### src/rtl/countdown_ctrl.sv
// countdown_ctrl: mode/sequencing controller for the HH:MM countdown timer.
//
// Turns pre-debounced one-cycle button pulses and a 1 Hz tick into registered
// single-cycle strobes for the BCD digit-counter chain. It also drives the
// hour-ones wrap configuration and the alarm/blink display controls.
//
// Ports:
//   clk_out    in   system clock, rising edge
//   rst_n      in   synchronous reset, active high (1 = reset)
//   tick_1hz   in   one-cycle pulse once per second
//   btn_mode   in   one-cycle mode key pulse
//   btn_start  in   one-cycle start/pause key pulse
//   btn_inc    in   one-cycle increment key pulse
//   zero       in   all digit counters read 0
//   hour1_is2  in   hour tens digit equals 2
//   dec_pulse  out  one-cycle decrement to the minute-ones counter
//   inc_min    out  one-cycle increase_set to the minute-ones counter
//   inc_hour   out  one-cycle increase_set to the hour-ones counter
//   re_hour    out  re of the hour-ones counter (wrap 3->0 at hour 23)
//   state      out  current FSM state code
//   alarm      out  high while in DONE
//   blink      out  blink phase for the digit group being set
module countdown_ctrl #(
  parameter int unsigned ALARM_SECS = 10,
  parameter int unsigned CNT_W      = 4
) (
  input  logic       clk_out,
  input  logic       rst_n,
  input  logic       tick_1hz,
  input  logic       btn_mode,
  input  logic       btn_start,
  input  logic       btn_inc,
  input  logic       zero,
  input  logic       hour1_is2,
  output logic       dec_pulse,
  output logic       inc_min,
  output logic       inc_hour,
  output logic       re_hour,
  output logic [2:0] state,
  output logic       alarm,
  output logic       blink
);

  typedef enum logic [2:0] {
    StIdle    = 3'd0,
    StSetHour = 3'd1,
    StSetMin  = 3'd2,
    StRun     = 3'd3,
    StPause   = 3'd4,
    StDone    = 3'd5
  } state_e;

  localparam logic [CNT_W-1:0] AlarmLast = CNT_W'(ALARM_SECS - 1);

  state_e             state_q, state_d;
  logic [CNT_W-1:0]   cnt_q, cnt_d;
  logic               dec_q, dec_d;
  logic               inc_min_q, inc_min_d;
  logic               inc_hour_q, inc_hour_d;
  logic               alarm_q, alarm_d;
  logic               blink_q, blink_d;
  logic               in_set_q, in_set_d;

  // State register.
  always_ff @(posedge clk_out) begin
    if (rst_n) begin
      state_q    <= StIdle;
      cnt_q      <= '0;
      dec_q      <= 1'b0;
      inc_min_q  <= 1'b0;
      inc_hour_q <= 1'b0;
      alarm_q    <= 1'b0;
      blink_q    <= 1'b0;
    end else begin
      state_q    <= state_d;
      cnt_q      <= cnt_d;
      dec_q      <= dec_d;
      inc_min_q  <= inc_min_d;
      inc_hour_q <= inc_hour_d;
      alarm_q    <= alarm_d;
      blink_q    <= blink_d;
    end
  end

  // Next-state and next strobe values.
  always_comb begin
    state_d    = state_q;
    cnt_d      = cnt_q;
    dec_d      = 1'b0;
    inc_min_d  = 1'b0;
    inc_hour_d = 1'b0;

    unique case (state_q)
      StIdle: begin
        if (btn_mode) begin
          state_d = StSetHour;
        end else if (btn_start && !zero) begin
          state_d = StRun;
        end
      end
      StSetHour: begin
        // Mode wins over a same-cycle increment; the increment is dropped.
        if (btn_mode) begin
          state_d = StSetMin;
        end else if (btn_inc) begin
          inc_hour_d = 1'b1;
        end
      end
      StSetMin: begin
        if (btn_mode) begin
          state_d = StIdle;
        end else if (btn_inc) begin
          inc_min_d = 1'b1;
        end
      end
      StRun: begin
        if (btn_start) begin
          state_d = StPause;
        end else if (tick_1hz && !zero) begin
          dec_d = 1'b1;
        end else if (tick_1hz && zero) begin
          state_d = StDone;
          cnt_d   = '0;
        end
      end
      StPause: begin
        if (btn_mode) begin
          state_d = StIdle;
        end else if (btn_start) begin
          state_d = StRun;
        end
      end
      StDone: begin
        if (btn_mode || btn_start || btn_inc) begin
          state_d = StIdle;
        end else if (tick_1hz) begin
          if (cnt_q == AlarmLast) begin
            state_d = StIdle;
          end else begin
            cnt_d = cnt_q + 1'b1;
          end
        end
      end
      default: state_d = StIdle;
    endcase

    in_set_q = (state_q == StSetHour) || (state_q == StSetMin);
    in_set_d = (state_d == StSetHour) || (state_d == StSetMin);

    // Blink keeps toggling across the SET_HOUR -> SET_MIN hand-over; it is
    // cleared whenever the next state is outside the set group.
    blink_d = in_set_d ? (blink_q ^ (tick_1hz & in_set_q)) : 1'b0;

    alarm_d = (state_d == StDone);
  end

  // Outputs.
  always_comb begin
    re_hour   = hour1_is2 & (state_q == StSetHour);
    dec_pulse = dec_q;
    inc_min   = inc_min_q;
    inc_hour  = inc_hour_q;
    state     = state_q;
    alarm     = alarm_q;
    blink     = blink_q;
  end

endmodule

### config.mk
export PLATFORM = ihp-sg13g2
export DESIGN_NAME = countdown_ctrl
export DESIGN_NICKNAME = d
export VERILOG_FILES = /design/src/rtl/countdown_ctrl.sv
export SDC_FILE = /design/constraint.sdc
export NUM_CORES = 1
export LEC_CHECK = 0
export BUFFER_PORTS_ARGS = -buffer_cell sg13g2_buf_2
export CAP_MARGIN = 20
export CORE_AREA = 20 20 83 86
export DETAILED_ROUTE_END_ITERATION = 6
export DIE_AREA = 0 0 103 106
export HOLD_SLACK_MARGIN = 0.03
export SLEW_MARGIN = 10
export SYNTH_ARGS = -nofsm -noshare
export SYNTH_HDL_FRONTEND = slang
export SYNTH_SLANG_ARGS = --single-unit
### constraint.sdc
create_clock -name clk_out -period 1 [get_ports clk_out]
set_input_delay 0.25 -clock clk_out [delete_from_list [all_inputs] [get_ports clk_out]]
set_output_delay 0.25 -clock clk_out [all_outputs]
set_load 0.03 [all_outputs]
# Word-level counts from Yosys, hierarchy flattened
# Index checks and enable logic that the tools add are counted.
[word_totals] regBits=12 input_bits=8 elab_cells=68
[classes] addsub=1 n_eq_ne=15 n_mux=23 n_bitwise=7 reduce_logical=15
[ops] op="$mux W3" count=12
[ops] op="$mux W4" count=6
[ops] op="$pmux W3 S6" count=1
[ops] op="$ne A2 B2 Y1 const B" count=6
[ops] op="$eq A3 B2 Y1 const B" count=3
[ops] op="$eq A3 B3 Y1 const B" count=3
[ops] op="$pmux W4 S2" count=1
[ops] op="$reduce_and A7 Y1" count=1
[ops] op="$eq A3 B1 Y1 const B" count=2
[ops] op="$reduce_or A2 Y1" count=3
[ops] op="$add A4 B1 Y4 const B" count=1
[ops] op="$eq A4 B4 Y1 const B" count=1
[ops] op="$logic_or A1 B1 Y1" count=4
[ops] op="$not A1 Y1" count=4
[ops] op="$logic_and A1 B1 Y1" count=3
[ops] op="$logic_not A3 Y1" count=1
[ops] op="$mux W1" count=3
[ops] op="$reduce_or A3 Y1" count=1
[ops] op="$and A1 B1 Y1" count=2
[ops] op="$reduce_bool A2 Y1" count=1
[ops] op="$logic_not A1 Y1" count=1
[ops] op="$xor A1 B1 Y1" count=1

# Logic depth before layout (Yosys ltp)
# Gate-level depths: netlist (run 1).
[depth] word_depth=9 ltp_mapped=7 mapped_depth_nobuf=6

# Worst setup path before layout (run 1)
# OpenSTA, ideal clock, no wires.
[synth_path] path_type="reg2reg" start="register state_q[2], in the netlist state[2]" end="register cnt_q[2]" setup_ps=126 arrival_ps=1050 required_ps=874 slack_ps=-176 path_stages_with_launch=8 cell_sequence="dfrbpq_1 buf_8 nand2b_2 nor4_2 a22oi_1 nor3_2 nand4_1 a21oi_1"
[synth_via] elab_chain_cells=3 elab_cells_between_ends=11 classes_between="8 x eq/ne; 1 x mux; 2 x reduce/logical"
[synth_lines] element="from (decl)" line="55" rtl="state_e state_q, state_d;"
[synth_lines] element="from (signal assigned)" line="67" rtl="state_q <= StIdle;"
[synth_lines] element="from (signal assigned)" line="75" rtl="state_q <= state_d;"
[synth_lines] element="$eq A3 B3 Y1 / $eq A3 B2 Y1 (equally long branches)" line="93" rtl="unique case (state_q)"
[synth_lines] element="$ne A2 B2 Y1 (no line) / $reduce_bool A2 Y1 (equally long branches)"
[synth_lines] element="$reduce_and A7 Y1 (no line)"
[synth_lines] element="to (signal assigned)" line="76" rtl="cnt_q <= cnt_d;"
[synth_lines] element="to (decl)" line="56" rtl="logic [CNT_W-1:0] cnt_q, cnt_d;"
# Several ways; a longest one is shown, not always the timed one.
# A chain may end at the register's enable or synchronous reset.

# Worst setup path after layout (run 1)
[layout_path] start="register state_q[1], in the netlist state[1]" end="register blink_q, in the netlist blink"
[layout_via] elab_chain_cells=8 elab_cells_between_ends=27 classes_between="7 x eq/ne; 13 x mux; 3 x bitwise; 4 x reduce/logical"
[layout_lines] element="$mux W3, on equally long branches" line="137, 121"
[layout_lines] element="$mux W3, on equally long branches" line="136, 119"
[layout_lines] element="$mux W3, on equally long branches" line="134, 117"
[layout_lines] element="$pmux W3 S6" line="93"
[layout_lines] element="$eq A3 B1 Y1 / $eq A3 B2 Y1 (equally long branches)" line="148" rtl="in_set_d = (state_d == StSetHour) || (state_d == StSetMin);"
[layout_lines] element="$logic_or A1 B1 Y1" line="148"
[layout_lines] element="$not A1 Y1 (no line)"
[layout_lines] element="$reduce_or A2 Y1 (no line)"
[layout_lines] element="to (signal assigned)" line="81" rtl="blink_q <= blink_d;"
[layout_lines] element="to (decl)" line="61" rtl="logic blink_q, blink_d;"
# Several ways; a longest one is shown, not always the timed one.

==> flow_metrics.env, run 1 <==
export IMPL_status="finished, violations left"
export IMPL_violations="setup timing"
export IMPL_grt_max_degree=9
export IMPL_nWellTaps=0
export IMPL_fmaxAchievable_mhz=884
export IMPL_critPathLaunch="state[1]"
export IMPL_die_w_um=103
export IMPL_power_leakage_uw=0.117
export IMPL_first_global_vias=860
export IMPL_num_nets_final=172
export IMPL_final_core_util=0.528
export IMPL_maxCapViolCount=0
export IMPL_finalHoldViolations=0
export IMPL_clk_pin_slew_ns=0.07
export IMPL_rows=16
export IMPL_htreeDepth=1
export IMPL_numCtsBuffers=3
export IMPL_drt_pass1_iter_count=4
export IMPL_fin_crit_ns=1.13
export IMPL_drv_fanout=0
export IMPL_grt_use_metal2=0.107
export IMPL_syn_area_um2=1370
export IMPL_slew_viol_final=0
export IMPL_endpoint="blink"
export IMPL_cts_root_buf="buf_2"
export IMPL_tightest_slew_ns=0.229
export IMPL_place_gp_congestion=0.486
export IMPL_power_uw=1050
export IMPL_pre_cts_ws_ns=-0.204
export IMPL_use_metal4=0
export IMPL_cp_end_kind="flop"
export IMPL_place_area_um2=1810
export IMPL_portBuffers=16
export IMPL_fp_coreArea_um2=3770
export IMPL_synth_seq_cells=12
export IMPL_grt_overflow_total=0
export IMPL_dieArea_um2=10900
export IMPL_synth_distinct_cells=25
export IMPL_antenna_cells=0
export IMPL_grt_util_all_layers=0.0399
export IMPL_rsz0062_at_grt="yes"
export IMPL_first_iter_violations=67
export IMPL_clock_latency_ns=0.17
export IMPL_crit_required_ns=1.05
export IMPL_wirelength_um=3000
export IMPL_metal3_usage=0.0599
export IMPL_r2r_start="state[1]"
export IMPL_hp_class="in -> reg"
export IMPL_r2r_end="blink"
export IMPL_max_vdd_ir_drop_mv=3.56
export IMPL_final_antenna_net_count=0
export IMPL_antenna_found_initial=0
export IMPL_cts_num_sinks=12
export IMPL_ioPinCount=17
export IMPL_grt_pass1_wl_um=4940
export IMPL_via_per_inst=5.17
export IMPL_drc=0
export IMPL_path_max_fanout=7
export IMPL_dp_final_hpwl_um=2200
export IMPL_syn_inst=91
export IMPL_die_y_um=106
export IMPL_post_route_period_util=1.13
export IMPL_tritoncts="done"
export IMPL_finalSetupViolCount=9
export IMPL_cp_arrival_ns=1.18
export IMPL_fin_skew_ns=0.00146
export IMPL_ff2ff_setup_slack_ns=-0.13
export IMPL_avgSynthCellArea_um2=15.1
export IMPL_start_kind="flop"
export IMPL_critical_path_class="reg -> reg"
export IMPL_finalWorstSetupSlack_ns=-0.131
export IMPL_areaGrowthSynthToFinish_pct=45.6
export IMPL_synth_warnings=1
export IMPL_post_drt_wl_per_cell_um=18.4
export IMPL_maxSlewHeadroom=0.909
export IMPL_clock_path_buffers=2
export IMPL_busiest_layer="Metal2"
export IMPL_start_util=0.363
export IMPL_reg2reg_depth=6
export IMPL_ys_seq_area_frac=0.429
export IMPL_via_count=842
export IMPL_cellPowerDensity_nw_per_um2=526
export IMPL_fin_area_um2=1990
export IMPL_drive_above_1_share=0.276
## cell usage after synthesis, drive strengths merged
cell / n / share of area
mux2: 1 / 0.013
o21ai: 5 / 0.033
nand3: 4 / 0.026
and2: 5 / 0.033
nor3: 5 / 0.038
nor2b: 9 / 0.062
nand4: 3 / 0.024
buf: 3 / 0.040
nor2: 11 / 0.058
inv: 4 / 0.016
nor4: 3 / 0.032
dfrbpq: 12 / 0.43
a221oi: 3 / 0.032
xor2: 1 / 0.011
a22oi: 1 / 0.0079
or2: 1 / 0.0066
tiehi: 1 / 0.0053
nand2b: 7 / 0.058
a21oi: 8 / 0.053
nand2: 4 / 0.021
## worst min-delay path by stage
stage                   from        to  slack (ns)  cells past startpoint
finish                 rst_n  cnt_q[0]        0.27                      2
global route           rst_n  cnt_q[0]        0.26                      2
global placement       blink     blink        0.33                      2
CTS                    rst_n  cnt_q[1]        0.26                      2
detailed placement     blink     blink        0.35                      2
floorplan           cnt_q[3]  cnt_q[3]        0.28                      1
## timing repair
action	4_1_cts	5_1_grt
endpoints found under the setup margin	8	10
pin swaps	7	5
setup buffers	7	4
hold buffers	0	0
resized for setup	12	3
## worst max-delay path, cell delays in order, from the launching register on
cell and delay, ns:
dfrbpq_2 0.24, nand2b_2 0.12, buf_2 0.08, nor2_1 0.05
a221oi_1 0.23, mux2_1 0.23, nor3_2 0.06
## sequential cells by signal, summed over array words and instances, names as in the netlist
signal     cells
inc_min        1
dec_pulse      1
state          3
inc_hour       1
cnt_q          4
alarm          1
blink          1
## cell families after synthesis
family,after synthesis,synth area share
simple gates,52,0.360
compound gates,17,0.126
flops,12,0.429
buf+inv,7,0.0556
xor+xnor,1,0.0106
mux,1,0.0132
other cells,1,0.00530
## report_power, final
part           internal (µW)  switching [µW]  total, µW
clock                   71.3             101        173
sequential               662            8.35        670
combinational           99.5             106        206
## cells in the final DEF, fill, tap and decap left out, types with 3 or more instances in the layout
| cell | synthesis | final |
|---|---|---|
| buf_1 | 1 | 40 |
| buf_2 | 0 | 22 |
| tiehi | 1 | 12 |
| nor2_1 | 11 | 9 |
| dfrbpq_1 | 12 | 8 |
| nor2b_1 | 8 | 5 |
| o21ai_1 | 5 | 5 |
| a21oi_1 | 8 | 5 |
| nor2b_2 | 1 | 4 |
| inv_1 | 4 | 4 |
| and2_1 | 5 | 4 |
| nand2_1 | 4 | 4 |
| nand2b_1 | 4 | 4 |
| nand3_1 | 4 | 4 |
| dfrbpq_2 | 0 | 4 |
| nand4_1 | 3 | 3 |
| nand2b_2 | 3 | 3 |
| a21oi_2 | 0 | 3 |
| a221oi_1 | 3 | 3 |
| nor3_1 | 4 | 3 |
## layer usage
metal	up-vias	routed length, µm
Metal1	459	-
Metal2	361	1730
Metal3	22	1200
Metal4	0	70
Metal5	-	0
## through the flow
stage,setup TNS (ns),cells,hold slack [ns]
floorplan,-0.429,102,0.277
global placement,-0.940,151,0.330
detailed placement,-1.13,151,0.346
CTS,-0.531,161,0.257
global route,-1.48,163,0.257
finish,-0.812,163,0.270
## layout make-up
class,count,area (µm²)
Fill cell,236,1780
Clock buffer,4,34.5
Multi-Input combinational cell,71,753
Sequential cell,12,595
Inverter,4,21.8
Timing Repair Buffer,60,503
Tie cell,12,87.1
No activity file was read; power rests on OpenSTA's default activity.
==> run 2: changes to the inputs <==
--- a/config.mk
+++ b/config.mk
@@ -11,6 +11,7 @@
 export DETAILED_ROUTE_END_ITERATION = 6
 export DIE_AREA = 0 0 103 106
 export HOLD_SLACK_MARGIN = 0.03
+export PLACE_DENSITY_LB_ADDON = 0.12
 export SLEW_MARGIN = 10
 export SYNTH_ARGS = -nofsm -noshare
 export SYNTH_HDL_FRONTEND = slang
==> flow_metrics.env, run 2 (synthesis results as in run 1) <==
export IMPL_cellPowerDensity_nw_per_um2=517
export IMPL_path_max_fanout=5
export IMPL_portBuffers=16
export IMPL_dieArea_um2=10900
export IMPL_slew_viol_final=0
export IMPL_fp_coreArea_um2=3770
export IMPL_top_register="cnt_q"
export IMPL_grt_overflow_total=0
export IMPL_setup_tns_ns=-0.502
export IMPL_hp_class="in -> reg"
export IMPL_path_cells="buf_8 > nor2b_2 > nor2b_2 > buf_1 > and2_2 > buf_8"
export IMPL_clock_path_buffers=2
export IMPL_final_cell_mix="buf_1 (42), buf_2 (22), tiehi (12)"
export IMPL_rows=16
export IMPL_finalWorstSetupSlack_ns=-0.117
export IMPL_cp_end_kind="output pin"
export IMPL_via_count=798
export IMPL_dr_wl_metal4_um=45
export IMPL_fin_crit_ns=1.12
export IMPL_violations="setup timing"
export IMPL_max_vdd_ir_drop_mv=4.95
export IMPL_start_util=0.363
export IMPL_wirelength_um=2920
export IMPL_status="finished, violations left"
export IMPL_place_gp_congestion=0.489
export IMPL_post_route_period_util=1.12
export IMPL_power_leakage_uw=0.117
export IMPL_metal2_length_um=1660
export IMPL_maxCapViolCount=0
export IMPL_numCtsBuffers=3
export IMPL_fillerInstances=230
export IMPL_areaGrowthSynthToFinish_pct=46.8
export IMPL_final_common_cell="buf_1"
export IMPL_drv_fanout=0
export IMPL_fmaxAchievable_mhz=895
export IMPL_fin_skew_ns=0.00738
export IMPL_grt_pass1_wl_um=4690
export IMPL_hold_ws_ns=0.270
export IMPL_cts_root_buf="buf_2"
export IMPL_rsz0062_at_grt="yes"
export IMPL_drc=0
export IMPL_post_place_cells=150
export IMPL_num_nets_final=174
export IMPL_crit_required_ns=0.75
export IMPL_via_per_inst=4.84
export IMPL_nWellTaps=0
export IMPL_antenna_found_initial=0
export IMPL_start_kind="flop"
export IMPL_finalSetupViolCount=8
export IMPL_clk_pin_slew_ns=0.07
export IMPL_cts_num_sinks=12
export IMPL_htreeDepth=1
export IMPL_final_cells=165
export IMPL_die_w_um=103
export IMPL_r2r_start="state[1]"
export IMPL_tritoncts="done"
export IMPL_dp_final_hpwl_um=2240
export IMPL_wl_metal3_um=1210
export IMPL_cp_arrival_ns=0.87
export IMPL_top_layer_used="Metal4"
export IMPL_drive_above_1_share=0.273
export IMPL_grt_max_degree=9
export IMPL_power_uw=1040
export IMPL_critPathLaunch="state[1]"
export IMPL_hp_start="tick_1hz"
export IMPL_ioPinCount=17
export IMPL_die_y_um=106
export IMPL_first_iter_violations=30
export IMPL_grt_util_all_layers=0.0387
export IMPL_clock_latency_ns=0.17
export IMPL_fin_area_um2=2010
export IMPL_place_area_um2=1810
export IMPL_tightest_slew_ns=0.219
export IMPL_first_global_vias=863
export IMPL_finalHoldViolations=0
export IMPL_largest_reg_flops=4
export IMPL_maxSlewHeadroom=0.913
export IMPL_drt_pass1_iter_count=4
export IMPL_cp_slowest_cell="dfrbpq_2"
export IMPL_post_drt_wl_per_cell_um=17.7
export IMPL_antenna_cells=0
export IMPL_final_antenna_net_count=0
export IMPL_critical_path_class="reg -> out"
export IMPL_critical_path_max_stage_delay_ns=0.22
## run 2: cell type report
| class | instances | area [µm²] | area share |
|---|---|---|---|
| Clock buffer | 4 | 34.5 | 0.0171 |
| Inverter | 4 | 21.8 | 0.0108 |
| Multi-Input combinational cell | 71 | 755 | 0.375 |
| Tie cell | 12 | 87.1 | 0.0433 |
| Timing Repair Buffer | 62 | 517 | 0.257 |
| Sequential cell | 12 | 595 | 0.296 |
## run 2: through the flow
stage / worst slack [ns] / utilization
global placement: -0.184 / 0.479
global route: -0.177 / 0.533
floorplan: -0.109 / -
finish: -0.117 / 0.533
detailed placement: -0.190 / 0.479
CTS: -0.103 / 0.517
## run 2: worst paths after layout
path	to	slack [ns]	depth (start not counted)
setup / recovery	re_hour	-0.12	6
hold / removal	cnt_q[1]	0.27	3
setup reg to reg	blink	-0.09	8
hold reg to reg	blink	0.39	2
## run 2: what timing repair did
action                     4_1_cts  5_1_grt
gates resized for setup          8        7
setup buffers                    9        5
pin swaps                        9       11
hold endpoints to repair         0        0
setup endpoints to repair        8       10
hold buffers                     0        0
## run 2: per-layer routing
metal / GRT usage / vias to the layer above
Metal1: - / 461
Metal2: 0.0975 / 325
Metal3: 0.0625 / 12
Metal4: 0 / 0
Metal5: 0 / -
## run 2: worst max-delay path, delay by kind of cell, from the launching register on
family | cells | cell delay, ns
AND/OR/NAND/NOR | 3 | 0.26
flip-flops | 1 | 0.22
buffers and inverters | 3 | 0.23
## run 2: power by group
part,internal [µW],switching [µW]
logic,97.7,103
registers,662,6.81
clock network,71.2,98.7
total,831,208
